$ cat src/rtl/lsu_pkg.sv
// Shared types and constants for the load/store unit.
package lsu_pkg;

   // RISC-V load funct3 codes
   localparam logic [2:0] F3_LB  = 3'b000;
   localparam logic [2:0] F3_LH  = 3'b001;
   localparam logic [2:0] F3_LW  = 3'b010;
   localparam logic [2:0] F3_LBU = 3'b100;
   localparam logic [2:0] F3_LHU = 3'b101;

   // RISC-V store funct3 codes
   localparam logic [2:0] F3_SB  = 3'b000;
   localparam logic [2:0] F3_SH  = 3'b001;
   localparam logic [2:0] F3_SW  = 3'b010;

   typedef enum logic [1:0] {
      ST_IDLE   = 2'd0,
      ST_ACCESS = 2'd1,
      ST_RESP   = 2'd2
   } lsu_state_e;

   typedef struct packed {
      logic        store;
      logic [2:0]  funct3;
      logic [31:0] addr;
      logic [31:0] wdata;
   } lsu_req_t;

   // A request faults on an unknown width code, a misaligned half/word,
   // or a word index past the end of data memory.
   function automatic logic req_fault(input lsu_req_t r, input logic [31:0] words);
      logic bad_f3;
      logic misal;
      logic oor;
      if (r.store) bad_f3 = (r.funct3 > F3_SW);
      else         bad_f3 = (r.funct3 == 3'b011) || (r.funct3 == 3'b110) ||
                            (r.funct3 == 3'b111);
      case (r.funct3[1:0])
         2'b01:   misal = r.addr[0];
         2'b10:   misal = |r.addr[1:0];
         default: misal = 1'b0;
      endcase
      oor = ({2'b00, r.addr[31:2]} >= words);
      return bad_f3 | misal | oor;
   endfunction

endpackage

$ cat src/rtl/load_align.sv
// Byte-lane alignment and sign/zero extension of a loaded memory word.
module load_align
   import lsu_pkg::*;
(
   input  logic [31:0] word_i,
   input  logic [1:0]  off_i,
   input  logic [2:0]  funct3_i,
   output logic [31:0] data_o
);

   logic [31:0] shifted;

   // Bring the addressed byte/half down to bit 0, then extend by width code.
   always_comb begin
      shifted = word_i >> {off_i, 3'b000};
      case (funct3_i)
         F3_LB:   data_o = {{24{shifted[7]}}, shifted[7:0]};
         F3_LH:   data_o = {{16{shifted[15]}}, shifted[15:0]};
         F3_LW:   data_o = shifted;
         F3_LBU:  data_o = {24'h0, shifted[7:0]};
         F3_LHU:  data_o = {16'h0, shifted[15:0]};
         default: data_o = 32'h0;
      endcase
   end

endmodule

$ cat src/rtl/load_store_unit.sv
// Single-outstanding load/store unit: IDLE -> ACCESS -> RESP, or straight
// to RESP for a faulting request without touching memory.
module load_store_unit
   import lsu_pkg::*;
#(
   parameter int DMEM_WORDS = 64
) (
   input  logic        clk,
   input  logic        rst,
   input  logic        req_valid,
   output logic        req_ready,
   input  logic        req_store,
   input  logic [2:0]  req_funct3,
   input  logic [31:0] req_addr,
   input  logic [31:0] req_wdata,
   output logic        resp_valid,
   input  logic        resp_ready,
   output logic [31:0] resp_rdata,
   output logic        resp_fault,
   output logic        busy,
   output logic        dmem_sel,
   output logic        wr,
   output logic [3:0]  mask,
   output logic [31:0] dmem_addr,
   output logic [31:0] dmem_data_wr,
   input  logic [31:0] dmem_data_rd
);

   lsu_state_e  state_q, state_d;
   lsu_req_t    req_q, req_d;
   logic [31:0] rdata_q, rdata_d;
   logic        fault_q, fault_d;

   lsu_req_t    req_in;
   logic        in_fault;
   logic [31:0] load_data;
   logic        access;

   assign req_in   = '{store: req_store, funct3: req_funct3, addr: req_addr, wdata: req_wdata};
   assign in_fault = req_fault(req_in, 32'(DMEM_WORDS));
   assign access   = (state_q == ST_ACCESS);

   load_align u_align (
      .word_i   (dmem_data_rd),
      .off_i    (req_q.addr[1:0]),
      .funct3_i (req_q.funct3),
      .data_o   (load_data)
   );

   // State, captured request and response registers; reset kills any
   // in-flight access immediately so no write can commit.
   always_ff @(posedge clk or negedge rst) begin
      if (!rst) begin
         state_q <= ST_IDLE;
         req_q   <= '0;
         rdata_q <= '0;
         fault_q <= 1'b0;
      end else begin
         state_q <= state_d;
         req_q   <= req_d;
         rdata_q <= rdata_d;
         fault_q <= fault_d;
      end
   end

   // Next-state: request inputs are only looked at in IDLE; response holds in RESP.
   always_comb begin
      state_d = state_q;
      req_d   = req_q;
      rdata_d = rdata_q;
      fault_d = fault_q;
      case (state_q)
         ST_IDLE: begin
            if (req_valid) begin
               req_d = req_in;
               if (in_fault) begin
                  state_d = ST_RESP;
                  fault_d = 1'b1;
                  rdata_d = 32'h0;
               end else begin
                  state_d = ST_ACCESS;
               end
            end
         end
         ST_ACCESS: begin
            state_d = ST_RESP;
            fault_d = 1'b0;
            rdata_d = req_q.store ? 32'h0 : load_data;
         end
         ST_RESP: begin
            if (resp_ready) state_d = ST_IDLE;
         end
         default: state_d = ST_IDLE;
      endcase
   end

   // Store lane enables and lane-replicated write data.
   always_comb begin
      mask         = 4'b0000;
      dmem_data_wr = req_q.wdata;
      case (req_q.funct3)
         F3_SB:   dmem_data_wr = {4{req_q.wdata[7:0]}};
         F3_SH:   dmem_data_wr = {2{req_q.wdata[15:0]}};
         default: dmem_data_wr = req_q.wdata;
      endcase
      if (access && req_q.store) begin
         case (req_q.funct3)
            F3_SB:   mask = 4'b0001 << req_q.addr[1:0];
            F3_SH:   mask = req_q.addr[1] ? 4'b1100 : 4'b0011;
            F3_SW:   mask = 4'b1111;
            default: mask = 4'b0000;
         endcase
      end
   end

   assign dmem_sel   = access;
   assign wr         = req_q.store;
   assign dmem_addr  = req_q.addr;
   assign req_ready  = (state_q == ST_IDLE) & rst;
   assign busy       = (state_q != ST_IDLE);
   assign resp_valid = (state_q == ST_RESP);
   assign resp_rdata = rdata_q;
   assign resp_fault = fault_q;

endmodule

$ cat config.mk
export PLATFORM = asap7
export DESIGN_NAME = load_store_unit
export DESIGN_NICKNAME = d
export VERILOG_FILES = /design/src/rtl/lsu_pkg.sv /design/src/rtl/load_align.sv /design/src/rtl/load_store_unit.sv
export SDC_FILE = /design/constraint.sdc
export NUM_CORES = 1
export LEC_CHECK = 0
export BUFFER_PORTS_ARGS = -buffer_cell BUFx2_ASAP7_75t_R
export CAP_MARGIN = 40
export CORE_MARGIN = 1
export CORE_UTILIZATION = 53
export CORNER = BC
export DETAILED_ROUTE_END_ITERATION = 8
export HOLD_SLACK_MARGIN = 12.0
export PLACE_DENSITY = 0.85
export SLEW_MARGIN = 20
export SYNTH_ARGS = -nofsm -noshare
export SYNTH_HDL_FRONTEND = slang
export SYNTH_SLANG_ARGS = --single-unit
$ cat constraint.sdc
# times in ps, capacitances in fF
create_clock -name clk -period 270 [get_ports clk]
set_clock_uncertainty 5 [all_clocks]
set_input_delay 54 -clock clk [delete_from_list [all_inputs] [get_ports clk]]
set_output_delay 54 -clock clk [all_outputs]
set_load 5 [all_outputs]
==> flow_results.org, run 1 <==
** Floorplan
- Placeable Area :: 151 µm²
- Die outline area :: 210 µm²
- Row generation in the floorplan step produced 45 rows.
- Die Span X :: 14.5 µm
- The die is 14.5 µm tall.
- Top Ports :: 210
- Starting density of the core :: 54.8%

** Synth
- After technology mapping, the gate count stands at 613.
- After synthesis the netlist holds a flip-flop and latch count of 103.
- Number of distinct library cell variants in the gate-level netlist after synthesis :: 27
- Average cell area after synthesis :: 0.135 µm²
- Synth Warn # :: 1
- Of the synthesized area, sequential elements account for 47.2%.
- Post-Syn Area :: 82.7 µm²

** Timing
- Of the available clock period, the critical path in the final layout requires 97.3%.
- Time the final worst path needs with I/O delays and setup :: 263 ps
- Number of pins with negative max-slew slack in the final report :: 0
- Worst Tran Pin Value :: 130 ps
- Final Setup Violations :: 0
- Final Hold Viols :: 0
- Setup repair after global routing left no endpoint under its margin.
- Remaining max-slew budget at the tightest pin :: 59.4%
- For this run, the top clock speed supported by timing is 3.80 GHz.
- Final setup TNS :: 0 ps
- The worst path meets setup with 7.18 ps of slack.

** Global route
- Entering global routing, the biggest net connects 101 pins.
- Aggregate global-route resource usage :: 11.9%
- The number of global-route vias before repair was 6,405.
- Wire length of the first global-routing pass :: 3200 µm
- Global route total overflow :: 0

** Final layout
- For this run, the post-layout net count is 1,057.
- Area growth from synthesis to layout :: 31.8%
- The finished cells cover 109 µm².
- In the final layout, the multi-input gates occupy 34.1 µm².
- The sequential cells in the finished layout cover a total of 39.0 µm².
- Antenna fix cells :: 0
- Cells with a size suffix above 1 make up 43.7% of the layout.
- Counting the fill cells in the layout gives 774.

** Power
- Power density over cell area :: 17,200 nW/µm²
- IR analysis of the VDD net gives a maximum drop of 4350 µV.
- In this run the static leakage power is 0.0530 µW.
- Post-layout power :: 1870 µW

** Clock tree
- The clock net in this run drives a total of 103 sinks.
- No sink is reached through more buffers than the 2 on the longest clock path.
- Clock transition at path regs :: 20 ps
- H-Tree Level Count :: 3
- At the later pin of the worst-skew pair, clock insertion delay measures 49 ps.
- The number of clock buffers added by TritonCTS is 9.
- TritonCTS built the clock tree.
- The cell sitting at the root of the clock tree is a BUFx4.

** Worst setup path
- Kind of start point of the critical path :: flop
- Cell breakdown of the critical path :: INVx3 -> NAND2x1 -> OA211x2 -> AO21x1 -> BUFx2
- Classification of the worst setup path :: flop to output pin
- The worst setup path is captured at an output pin.
- Cell with the largest stage delay on the worst path :: DFFASRHQNx1
- Required time reported for the critical path endpoint :: 211 ps
- Crit Path Max Fanout :: 9
- Delay of the slowest critical-path stage :: 60 ps
- Data on the critical path arrives at its endpoint at 204 ps.

** Routing
- The routed design has 2080 µm of wire.
- Detailed-routing iteration count for the pre-antenna-repair pass :: 4
- Summing over every cut layer, the via total after detailed routing is 6,851.
- After detailed routing, the average wire length per cell comes to 1.98 µm.
- Number of routed nets with antenna violations :: 0
- Initial DRC count :: 236
- Number of remaining DRC errors :: 0
- Vias per cell :: 6.54

** Placement
- Number of buffers inserted by port buffering :: 209
- Post-detailed-placement cell area :: 101 µm²
- Worst-case setup slack after placement :: 21.4 ps
- Final Wtd Congestion :: 0.593
- Final HPWL from detailed placement :: 1530 µm

** Worst hold path
- In this run the worst hold path is classified as primary input to flop.

** Outcome
- The run finished with clean final reports.

** Job
- Across the run, the number of max-cap violations was 0.
worst max-delay path: cells and delay by family, from the launching register on:
kind                   cells  cell delay [ps]
flip-flops                 1               60
buffers and inverters      2               42
AND/OR/NAND/NOR            1                8
AO/OA/AOI/OAI              2               44
cell usage after synthesis (all sizes together):
| cell type | count | share of area [%] |
|---|---|---|
| AND3 | 9 | 0.95 |
| AOI21 | 5 | 0.71 |
| AO22 | 9 | 1.4 |
| DFFASRHQN | 103 | 47 |
| AO21 | 113 | 12 |
| OA21 | 20 | 2.5 |
| NAND2 | 29 | 3.1 |
| INV | 87 | 4.6 |
| OR5 | 4 | 0.56 |
| AND4 | 3 | 0.37 |
| OA211 | 16 | 2.3 |
| AO211 | 2 | 0.56 |
| TIEHI | 1 | 0.053 |
| AO221 | 25 | 4.8 |
| NOR3 | 1 | 0.19 |
| OR4 | 2 | 0.25 |
| OAI21 | 1 | 0.14 |
| AND2 | 29 | 3.1 |
| BUF | 77 | 7.1 |
| NOR2 | 67 | 7.1 |
| OR3 | 3 | 0.32 |
| OR2 | 7 | 0.74 |
path summary, 6_finish.rpt:
kind	startpoint	end	slack, ps	cells after the start
setup / recovery	req_q[64]	dmem_data_wr[29]	7	5
setup reg to reg	req_q[66]	resp_rdata[28]	17	8
max in group asynchronous	rst	dmem_addr[21]	182	3
hold / removal	req_funct3[1]	req_q[65]	15	2
hold reg to reg	resp_rdata[0]	resp_rdata[0]	43	2
min in group asynchronous	rst	req_q[18]	20	3
cells by family after synthesis:
kind of cell | Yosys count | share of synthesized area, %
compound gates | 191 | 24.3
buf+inv | 164 | 11.8
simple gates | 154 | 16.7
flops | 103 | 47.2
other cells | 1 | 0.0529
routing by layer:
metal  up-vias  global-route usage, %  wire, µm  part of all wire [%]
M1        2556                      -         -                     -
M2        3577                   25.5       663                    32
M3         607                   24.2      1010                    49
M4         111                   4.92       305                    15
M5           0                   3.93        94                   4.5
M6           0                      0         0                     0
M7           -                      0         0                     0
sequential cells by signal, summed over array words and instances (netlist names):
| signal | flops |
|---|---|
| dmem_addr | 32 |
| req_q | 35 |
| resp_fault | 1 |
| resp_rdata | 32 |
| state_q | 2 |
| wr | 1 |
power breakdown:
| group | internal [µW] | switching (µW) | leakage [µW] |
|---|---|---|---|
| Clock | 171 | 185 | 0.00157 |
| Sequential | 535 | 75.6 | 0.0113 |
| Combinational | 403 | 503 | 0.0401 |
cell type report:
type                       instances  share of cell area, %
sequential                       103                   35.8
tie                              103                   4.13
multi-input combinational        345                   31.2
timing repair inverter             1                 0.0401
timing repair buffer             303                   21.1
clock buffer                      14                   1.66
clock inverter                     1                 0.0936
tap                               90                   2.41
inverter                          87                   3.53
layout by cell type, fill, tap and decap left out, types with 2 or more instances in the layout:
master	instances
TIEHIx1	103
OR3x1	3
BUFx6f	6
OA211x2	16
AND3x1	8
OR5x1	4
INVx1	86
AND4x1	3
AO21x1	113
OA21x2	20
BUFx4	9
AO211x2	2
NOR2x1	67
AOI21x1	5
AO221x1	4
AO221x2	21
NAND2x1	28
OR2x2	7
BUFx2	270
BUFx3	26
AND2x2	28
BUFx12	2
OR4x1	2
AO22x1	8
DFFASRHQNx1	103
BUFx8	2
metrics by stage:
stage                     hold WS, ps  util (%)  std cells
after floorplan                  32.1         -        715
after global placement           43.0      67.0        954
after detailed placement         43.1      67.0        954
after CTS                        12.2      71.6       1037
after global routing             12.8      72.3       1047
final                            15.2      72.3       1047
timing repair:
item                                    CTS  global route
hold endpoints to repair                 66             3
endpoints found under the setup margin   20            28
setup buffers                             3             6
resized for setup                         3            11
hold buffers                             65             3
gates cloned                              0             1
(Power assumes the default switching activity.)
==> run 2: changes to the inputs <==
Settings changed: CORE_UTILIZATION 53 to 54, SYNTH_HIERARCHICAL set to 1, SYNTH_MINIMUM_KEEP_SIZE set to 0.
==> flow_results.org, run 2 <==
** Synth
- By instance count, the leading cell after synthesis is AO21x1.
- The cell area that synthesis handed to floorplanning was 91.8 µm².
- Most area-hungry cell type in the Yosys netlist :: DFFASRHQNx1
- Sorting the synthesized cells by area gives the leading types as DFFASRHQNx1 43%, AO21x1 11%, NOR2x1 7.0%.
- The top cell type by area accounts for 42.5% of the synthesized area.
- Synthesis inferred 103 register bits.
- Proportion of synthesized chip area in sequential cells :: 42.5%
- Synth Warn # :: 33
- Number of distinct library cell variants in the gate-level netlist after synthesis :: 29
- Synthesis produced 701 cells.
- In the synthesized netlist the async set-or-reset flop fraction comes to 100%.
- Most frequent cells after synthesis :: 120 x AO21x1, 103 x DFFASRHQNx1, 93 x INVx1
- A synthesized cell averages 0.131 µm².
- For this run, the leading register cell type out of synthesis is DFFASRHQNx1.

** Clock tree
- TritonCTS built the clock tree.
- H-Tree Level Count :: 3
- Clock-pin slew was measured on the worst setup and hold paths at 23 ps.
- Clk sink count :: 103
- Root buffer cell :: BUFx4
- TritonCTS buffer count :: 9
- Clock Tree Buf Depth :: 2
- For the worst-skew pair, the clock arrives at the later sink with an insertion delay of 50 ps.

** Final layout
- Max reg flops :: 35
- Compared with the post-synthesis result, the final layout area differs by 28.1%.
- Commonest cells after routing, fill and taps aside :: 260 x BUFx2, 119 x AO21x1, 103 x DFFASRHQNx1, 103 x TIEHIx1, 91 x INVx1
- At the end of the flow, the number of nets in the layout was 1,139.
- Cells with a size suffix above 1 make up 41.3% of the layout.
- Register bank with the most flops :: req_q
- The library cell used most frequently in the layout, excluding fill and tap cells, is BUFx2.
- Antenna fix cells :: 0

** Routing
- Routed wirelength normalized by instance count :: 1.99 µm
- The final route contains 7,555 vias.
- Once detail routing completed, the nets flagged for antenna violations numbered 0.
- For this run, design rule violations remaining after detail routing come to 0.
- After the first detailed-routing iteration, the DRC count stood at 167.
- Vias per cell :: 6.65
- Detailed-routing iteration count for the pre-antenna-repair pass :: 4
- Total length of routed wires :: 2260 µm

** Timing
- Based on the critical path, the design can be clocked at up to 3.73 GHz.
- Setup repair after global routing could not meet its margin everywhere.
- Worst Tran Pin Value :: 165 ps
- Share of the cycle needed by the critical path after routing :: 99.3%
- Final Setup Violations :: 0
- Remaining max-slew budget at the tightest pin :: 48.3%
- Number of pins with negative max-slew slack in the final report :: 0
- The clock period could shrink to 268 ps.
- In the post-route analysis, the smallest setup slack over all paths is 1.97 ps.
- On the final layout, the worst hold slack is 15.7 ps.
- Final Hold Viols :: 0

** Floorplan
- FP Rows :: 48
- Die outline area :: 226 µm²
- The initial utilization of the core area, before any placement, comes to 54.4%.
- The die is 15.0 µm wide.
- Placeable Area :: 169 µm²
- Top Ports :: 210
- Measured along the y axis, the die boundary spans 15.0 µm.

** Global route
- Wire length of the first global-routing pass :: 3550 µm
- Entering global routing, the biggest net connects 104 pins.
- Aggregate global-route resource usage :: 12.1%
- Summed over all layers, the global routing overflow is 0.
- The number of global-route vias before repair was 7,168.

** Job
- Max Cap Viol :: 0

** Placement
- Number of buffers inserted by port buffering :: 209
- Worst-case setup slack after placement :: 10.6 ps
- Final Wtd Congestion :: 0.605
- The wire-length estimate of the detail-placed layout is 1630 µm.

** Worst setup path
- Required time reported for the critical path endpoint :: 211 ps
- Data on the critical path arrives at its endpoint at 209 ps.
- The worst setup path is of the flop to output pin kind.
- The worst setup path is captured at an output pin.
- Crit Path Max Fanout :: 4
- Kind of start point of the critical path :: flop
- Register-to-register path setup slack :: 16 ps

** Power
- Across the VDD grid, the largest voltage drop is 4970 µV.
- Summed over all cells, the static leakage comes to 0.0599 µW.
- Dividing total power by cell area gives a power density of 17,100 nW/µm².

** Outcome
- Outcome :: completed

** Worst hold path
- Kind of path behind the tightest hold check :: primary input to flop
==> run 2: area by class of cell <==
class | count | area, µm²
fillers | 840 | 51.0
inverters | 93 | 4.13
repair buffers | 308 | 23.7
clock inverters | 6 | 0.816
multi-input cells | 417 | 41.5
tie cells | 103 | 4.51
flip-flops and latches | 103 | 39.0
well taps | 96 | 2.80
clock buffers | 10 | 1.15
==> run 2: worst max-delay path: stages, from the launching register on <==
cell	delay (ps)
DFFASRHQNx1	58
AND2x4	25
BUFx6f	14
OA211x2	25
AO21x1	16
BUFx3	17
==> run 2: through the flow <==
| step | std cells | util, % | area, µm² | TNS [ps] | power, µW |
|---|---|---|---|---|---|
| global placement | 1043 | 64.8 | 109 | 0 | 1610 |
| CTS | 1133 | 69.4 | 117 | 0 | 1980 |
| detailed placement | 1043 | 64.8 | 109 | 0 | 1610 |
| global route | 1136 | 69.7 | 118 | -23.8 | 2070 |
| floorplan | 803 | - | 96.3 | 0 | 1450 |
| finish | 1136 | 69.7 | 118 | 0 | 2010 |
==> run 2: cell families (layout without fill, tap and decap cells) <==
family	Yosys count	count (layout)	synth area share, %
compound gates	255	255	29.1
buf+inv	180	417	12.5
simple gates	162	162	15.8
flops	103	103	42.5
other cells	1	103	0.0476
==> run 2: final timing paths <==
| kind | from | cells after the start | end |
|---|---|---|---|
| worst min-delay path | req_valid | 3 | state_q[0] |
| worst min register to register | resp_rdata[11] | 1 | resp_rdata[11] |
| max in group asynchronous | rst | 2 | req_q[8] |
| min in group asynchronous | rst | 2 | resp_rdata[1] |
| worst max-delay path | req_q[66] | 5 | dmem_data_wr[24] |
| worst max register to register | dmem_addr[1] | 8 | resp_rdata[29] |
==> run 2: power breakdown <==
group	internal [µW]	total (µW)	switching, µW
clock network	124	338	214
registers	534	609	75.0
logic	487	1060	576
==> run 2: timing repair <==
item / CTS / global route
endpoints found under the hold margin: 68 / 0
hold buffers: 68 / 0
pin swaps: 1 / 1
setup buffers: 6 / 3
resized for setup: 7 / 23
endpoints found under the setup margin: 20 / 44
==> run 2: per-layer routing <==
metal | vias to the layer above | GRT usage (%) | part of all wire (%) | wire length, µm
M2 | 3994 | 26.2 | 33 | 755
M4 | 130 | 4.70 | 13 | 298
M3 | 595 | 24.5 | 49 | 1100
M1 | 2836 | - | - | -
M5 | 0 | 4.00 | 4.5 | 102
M6 | 0 | 0 | 0 | 0
M7 | - | 0 | 0 | 0
==> run 3: changes to the inputs <==
Settings changed: CORE_ASPECT_RATIO set to 2.
==> flow_results.org, run 3 (synthesis gave the netlist of run 2 again) <==
** Final layout
- Once layout is done, the placed cells without fillers occupy 119 µm².
- Filler cells :: 846
- The repair_antennas step left the layout with diodes totalling 0.
- In the layout the commonest cells are 262 x BUFx2, 119 x AO21x1, 103 x DFFASRHQNx1, 103 x TIEHIx1, 91 x INVx1.
- Final std cells w/o fill :: 1,180
- Ranked by flip-flop count, first place goes to req_q.
- Share of layout cells above drive strength 1 :: 41.7%
- The register with the most flip-flops in the layout has 35 of them.
- Final nets :: 1,143
- Commonest non-fill, non-tap cell in the layout :: BUFx2
- The area growth from synthesis to layout is 29.8%.

** Power
- The worst-case IR drop observed on VDD is 5890 µV.
- Combinational fraction of design power :: 53.7%
- Leakage component of the power :: 0.0602 µW
- The internal power of the cells totals 1130 µW.
- Switching power summed over all nets :: 877 µW
- Power spread over the standard cell area amounts to 16,800 nW/µm².
- The design draws 2010 µW.
- Part of the total power dissipated in the clock network :: 15.9%
- Registers are responsible for 30.5% of the overall power.
- Fraction of power spent switching nets :: 43.7%

** Worst setup path
- Walking the worst path, the cells encountered are AND2x4 -> BUFx6f -> OA211x2 -> AO21x1 -> BUFx3.
- Kind of start point of the critical path :: flop
- Together, buffers and inverters on the worst path number 2.
- The number of cells on the worst reg-to-reg path is 8.
- Classification of the worst setup path :: flop to output pin
- For this design, the slowest cell found on the critical path is DFFASRHQNx1.
- For the worst setup path, the data arrival time is 208 ps.
- Critical path endpoint category :: output pin
- Delay of the slowest critical-path stage :: 57 ps
- Critical Path Stages :: 5
- Required time reported for the critical path endpoint :: 211 ps
- In this run the worst path has a maximum fanout of 7.
- Broken down by cell family, the worst path's largest delay share belongs to flip-flops.

** Outcome
- Outcome :: completed

** Timing
- The max-slew violation count is 0.
- Setup repair after global routing could not meet its margin everywhere.
- Final setup TNS :: 0 ps
- Time the final worst path needs with I/O delays and setup :: 267 ps
- Setup slack of the critical path after layout :: 2.73 ps
- The worst path uses 99.0% of the clock period.
- Final Setup Violations :: 0
- Final Hold Viols :: 0
- Remaining max-slew budget at the tightest pin :: 27.2%
- At the pin with the least slew margin, the transition time is 233 ps.
- Fmax :: 3.74 GHz

** Global route
- Global route total overflow :: 0
- Wire length of the first global-routing pass :: 3530 µm
- Global routing used 11.9% of the available tracks.
- Entering global routing, the biggest net connects 104 pins.
- Vias in the first global route :: 7,279

** Clock tree
- H-Tree Level Count :: 3
- Clock transition at path regs :: 25 ps
- The root buffer cell chosen for the clock tree is BUFx4.
- Worst skew pair latency :: 52 ps
- TritonCTS built the clock tree.
- Clock Tree Buf Depth :: 2
- The clock net in this run drives a total of 103 sinks.
- TritonCTS buffer count :: 9

** Floorplan
- The floorplan has 68 rows.
- Die Ht :: 20.4 µm
- Top Ports :: 210
- Starting density of the core :: 54.5%
- The total area inside the core boundary comes to 169 µm².
- The die is 11.2 µm wide.
- The die covers 229 µm².

** Routing
- Number of remaining DRC errors :: 0
- The final layout contains routed wiring with a total length of 2290 µm.
- The first routing iteration left 158 violations.
- Number of routed nets with antenna violations :: 0
- Dividing the detail-routed wire length by the instance count gives 1.94 µm.
- Vias per cell :: 6.53
- For this block, the via count after detailed routing is 7,707.
- For this run, the detailed router's first-pass iteration total came to 4.

** Placement
- Prior to clock tree synthesis, the placed netlist has a worst setup slack of 13.7 ps.
- After detailed placement, the design holds a cell count of 1,081.
- The congestion estimate from routability-driven global placement came to 0.610.
- Final HPWL from detailed placement :: 1640 µm
- Buffers placed on the I/O ports in this run total 209.
- Post-detailed-placement cell area :: 110 µm²

** Job
- Max Cap Viol :: 0

** Worst hold path
- Kind of path behind the tightest hold check :: primary input to flop
- The worst hold path passes through 3 cells.
-- run 3: cell count changes in the layout (fill, tap and decap cells not counted) --
cell	previous run	this run
NAND2x1	26	25
BUFx3	38	36
BUFx6f	9	12
INVx3	1	2
BUFx2	260	262
BUFx4f	0	1
INVx4	2	3
BUFx12	1	0
NAND2x2	1	2
BUFx5	1	0
-- run 3: timing repair --
action	4_1_cts	5_1_grt
pin swaps	1	4
gates cloned	0	3
hold buffers	68	2
resized for setup	9	26
hold endpoints to repair	68	4
setup buffers	6	4
endpoints found under the setup margin	20	34
-- run 3: metal layers --
metal  wire length, µm  track usage [%]  part of all wire (%)
M7                   0                0                     0
M6                   2                0                 0.087
M5                 123             4.41                   5.4
M4                 295             4.49                    13
M3                1140             23.7                    50
M2                 726             26.0                    32
-- run 3: path summary, 6_finish.rpt --
kind / endpoint / slack, ps / startpoint
min in group asynchronous: req_q[17] / 22 / rst
max: dmem_data_wr[24] / 3 / req_q[66]
min: state_q[0] / 14 / resp_ready
max reg2reg: resp_rdata[30] / 20 / dmem_addr[1]
max in group asynchronous: resp_rdata[26] / 164 / rst
min reg2reg: resp_rdata[25] / 33 / resp_rdata[25]
-- run 3: stage by stage --
stage	hold slack, ps	util [%]
floorplan	31.9	-
global placement	32.8	65.5
detailed placement	33.0	65.5
CTS	12.1	70.0
global route	13.1	70.7
finish	14.2	70.7
-- run 3: worst register-to-register path, delay by kind of cell, from the launching register on --
kind / cells / stage delay (ps)
AO/OA/AOI/OAI: 6 / 141
flip-flops: 1 / 54
buffers and inverters: 2 / 46
-- run 3: final cells by class --
type,instances,area [µm²],share of cell area [%]
tie,103,4.51,3.78
clock inverter,7,0.904,0.758
tap,136,3.97,3.33
timing repair inverter,1,0.0729,0.0612
sequential,103,39.0,32.8
clock buffer,9,0.919,0.771
timing repair buffer,311,24.1,20.2
multi-input combinational,417,41.5,34.8
inverter,93,4.13,3.46
-- run 3: power groups by stage --
stage / sequential (µW) / combinational, µW / clock [µW]
2_1_floorplan: 610 / 843 / 0
3_3_place_gp: 622 / 987 / 0
3_5_place_dp: 623 / 995 / 0
4_1_cts: 609 / 1040 / 320
5_1_grt: 615 / 1110 / 333
6_report: 611 / 1080 / 318
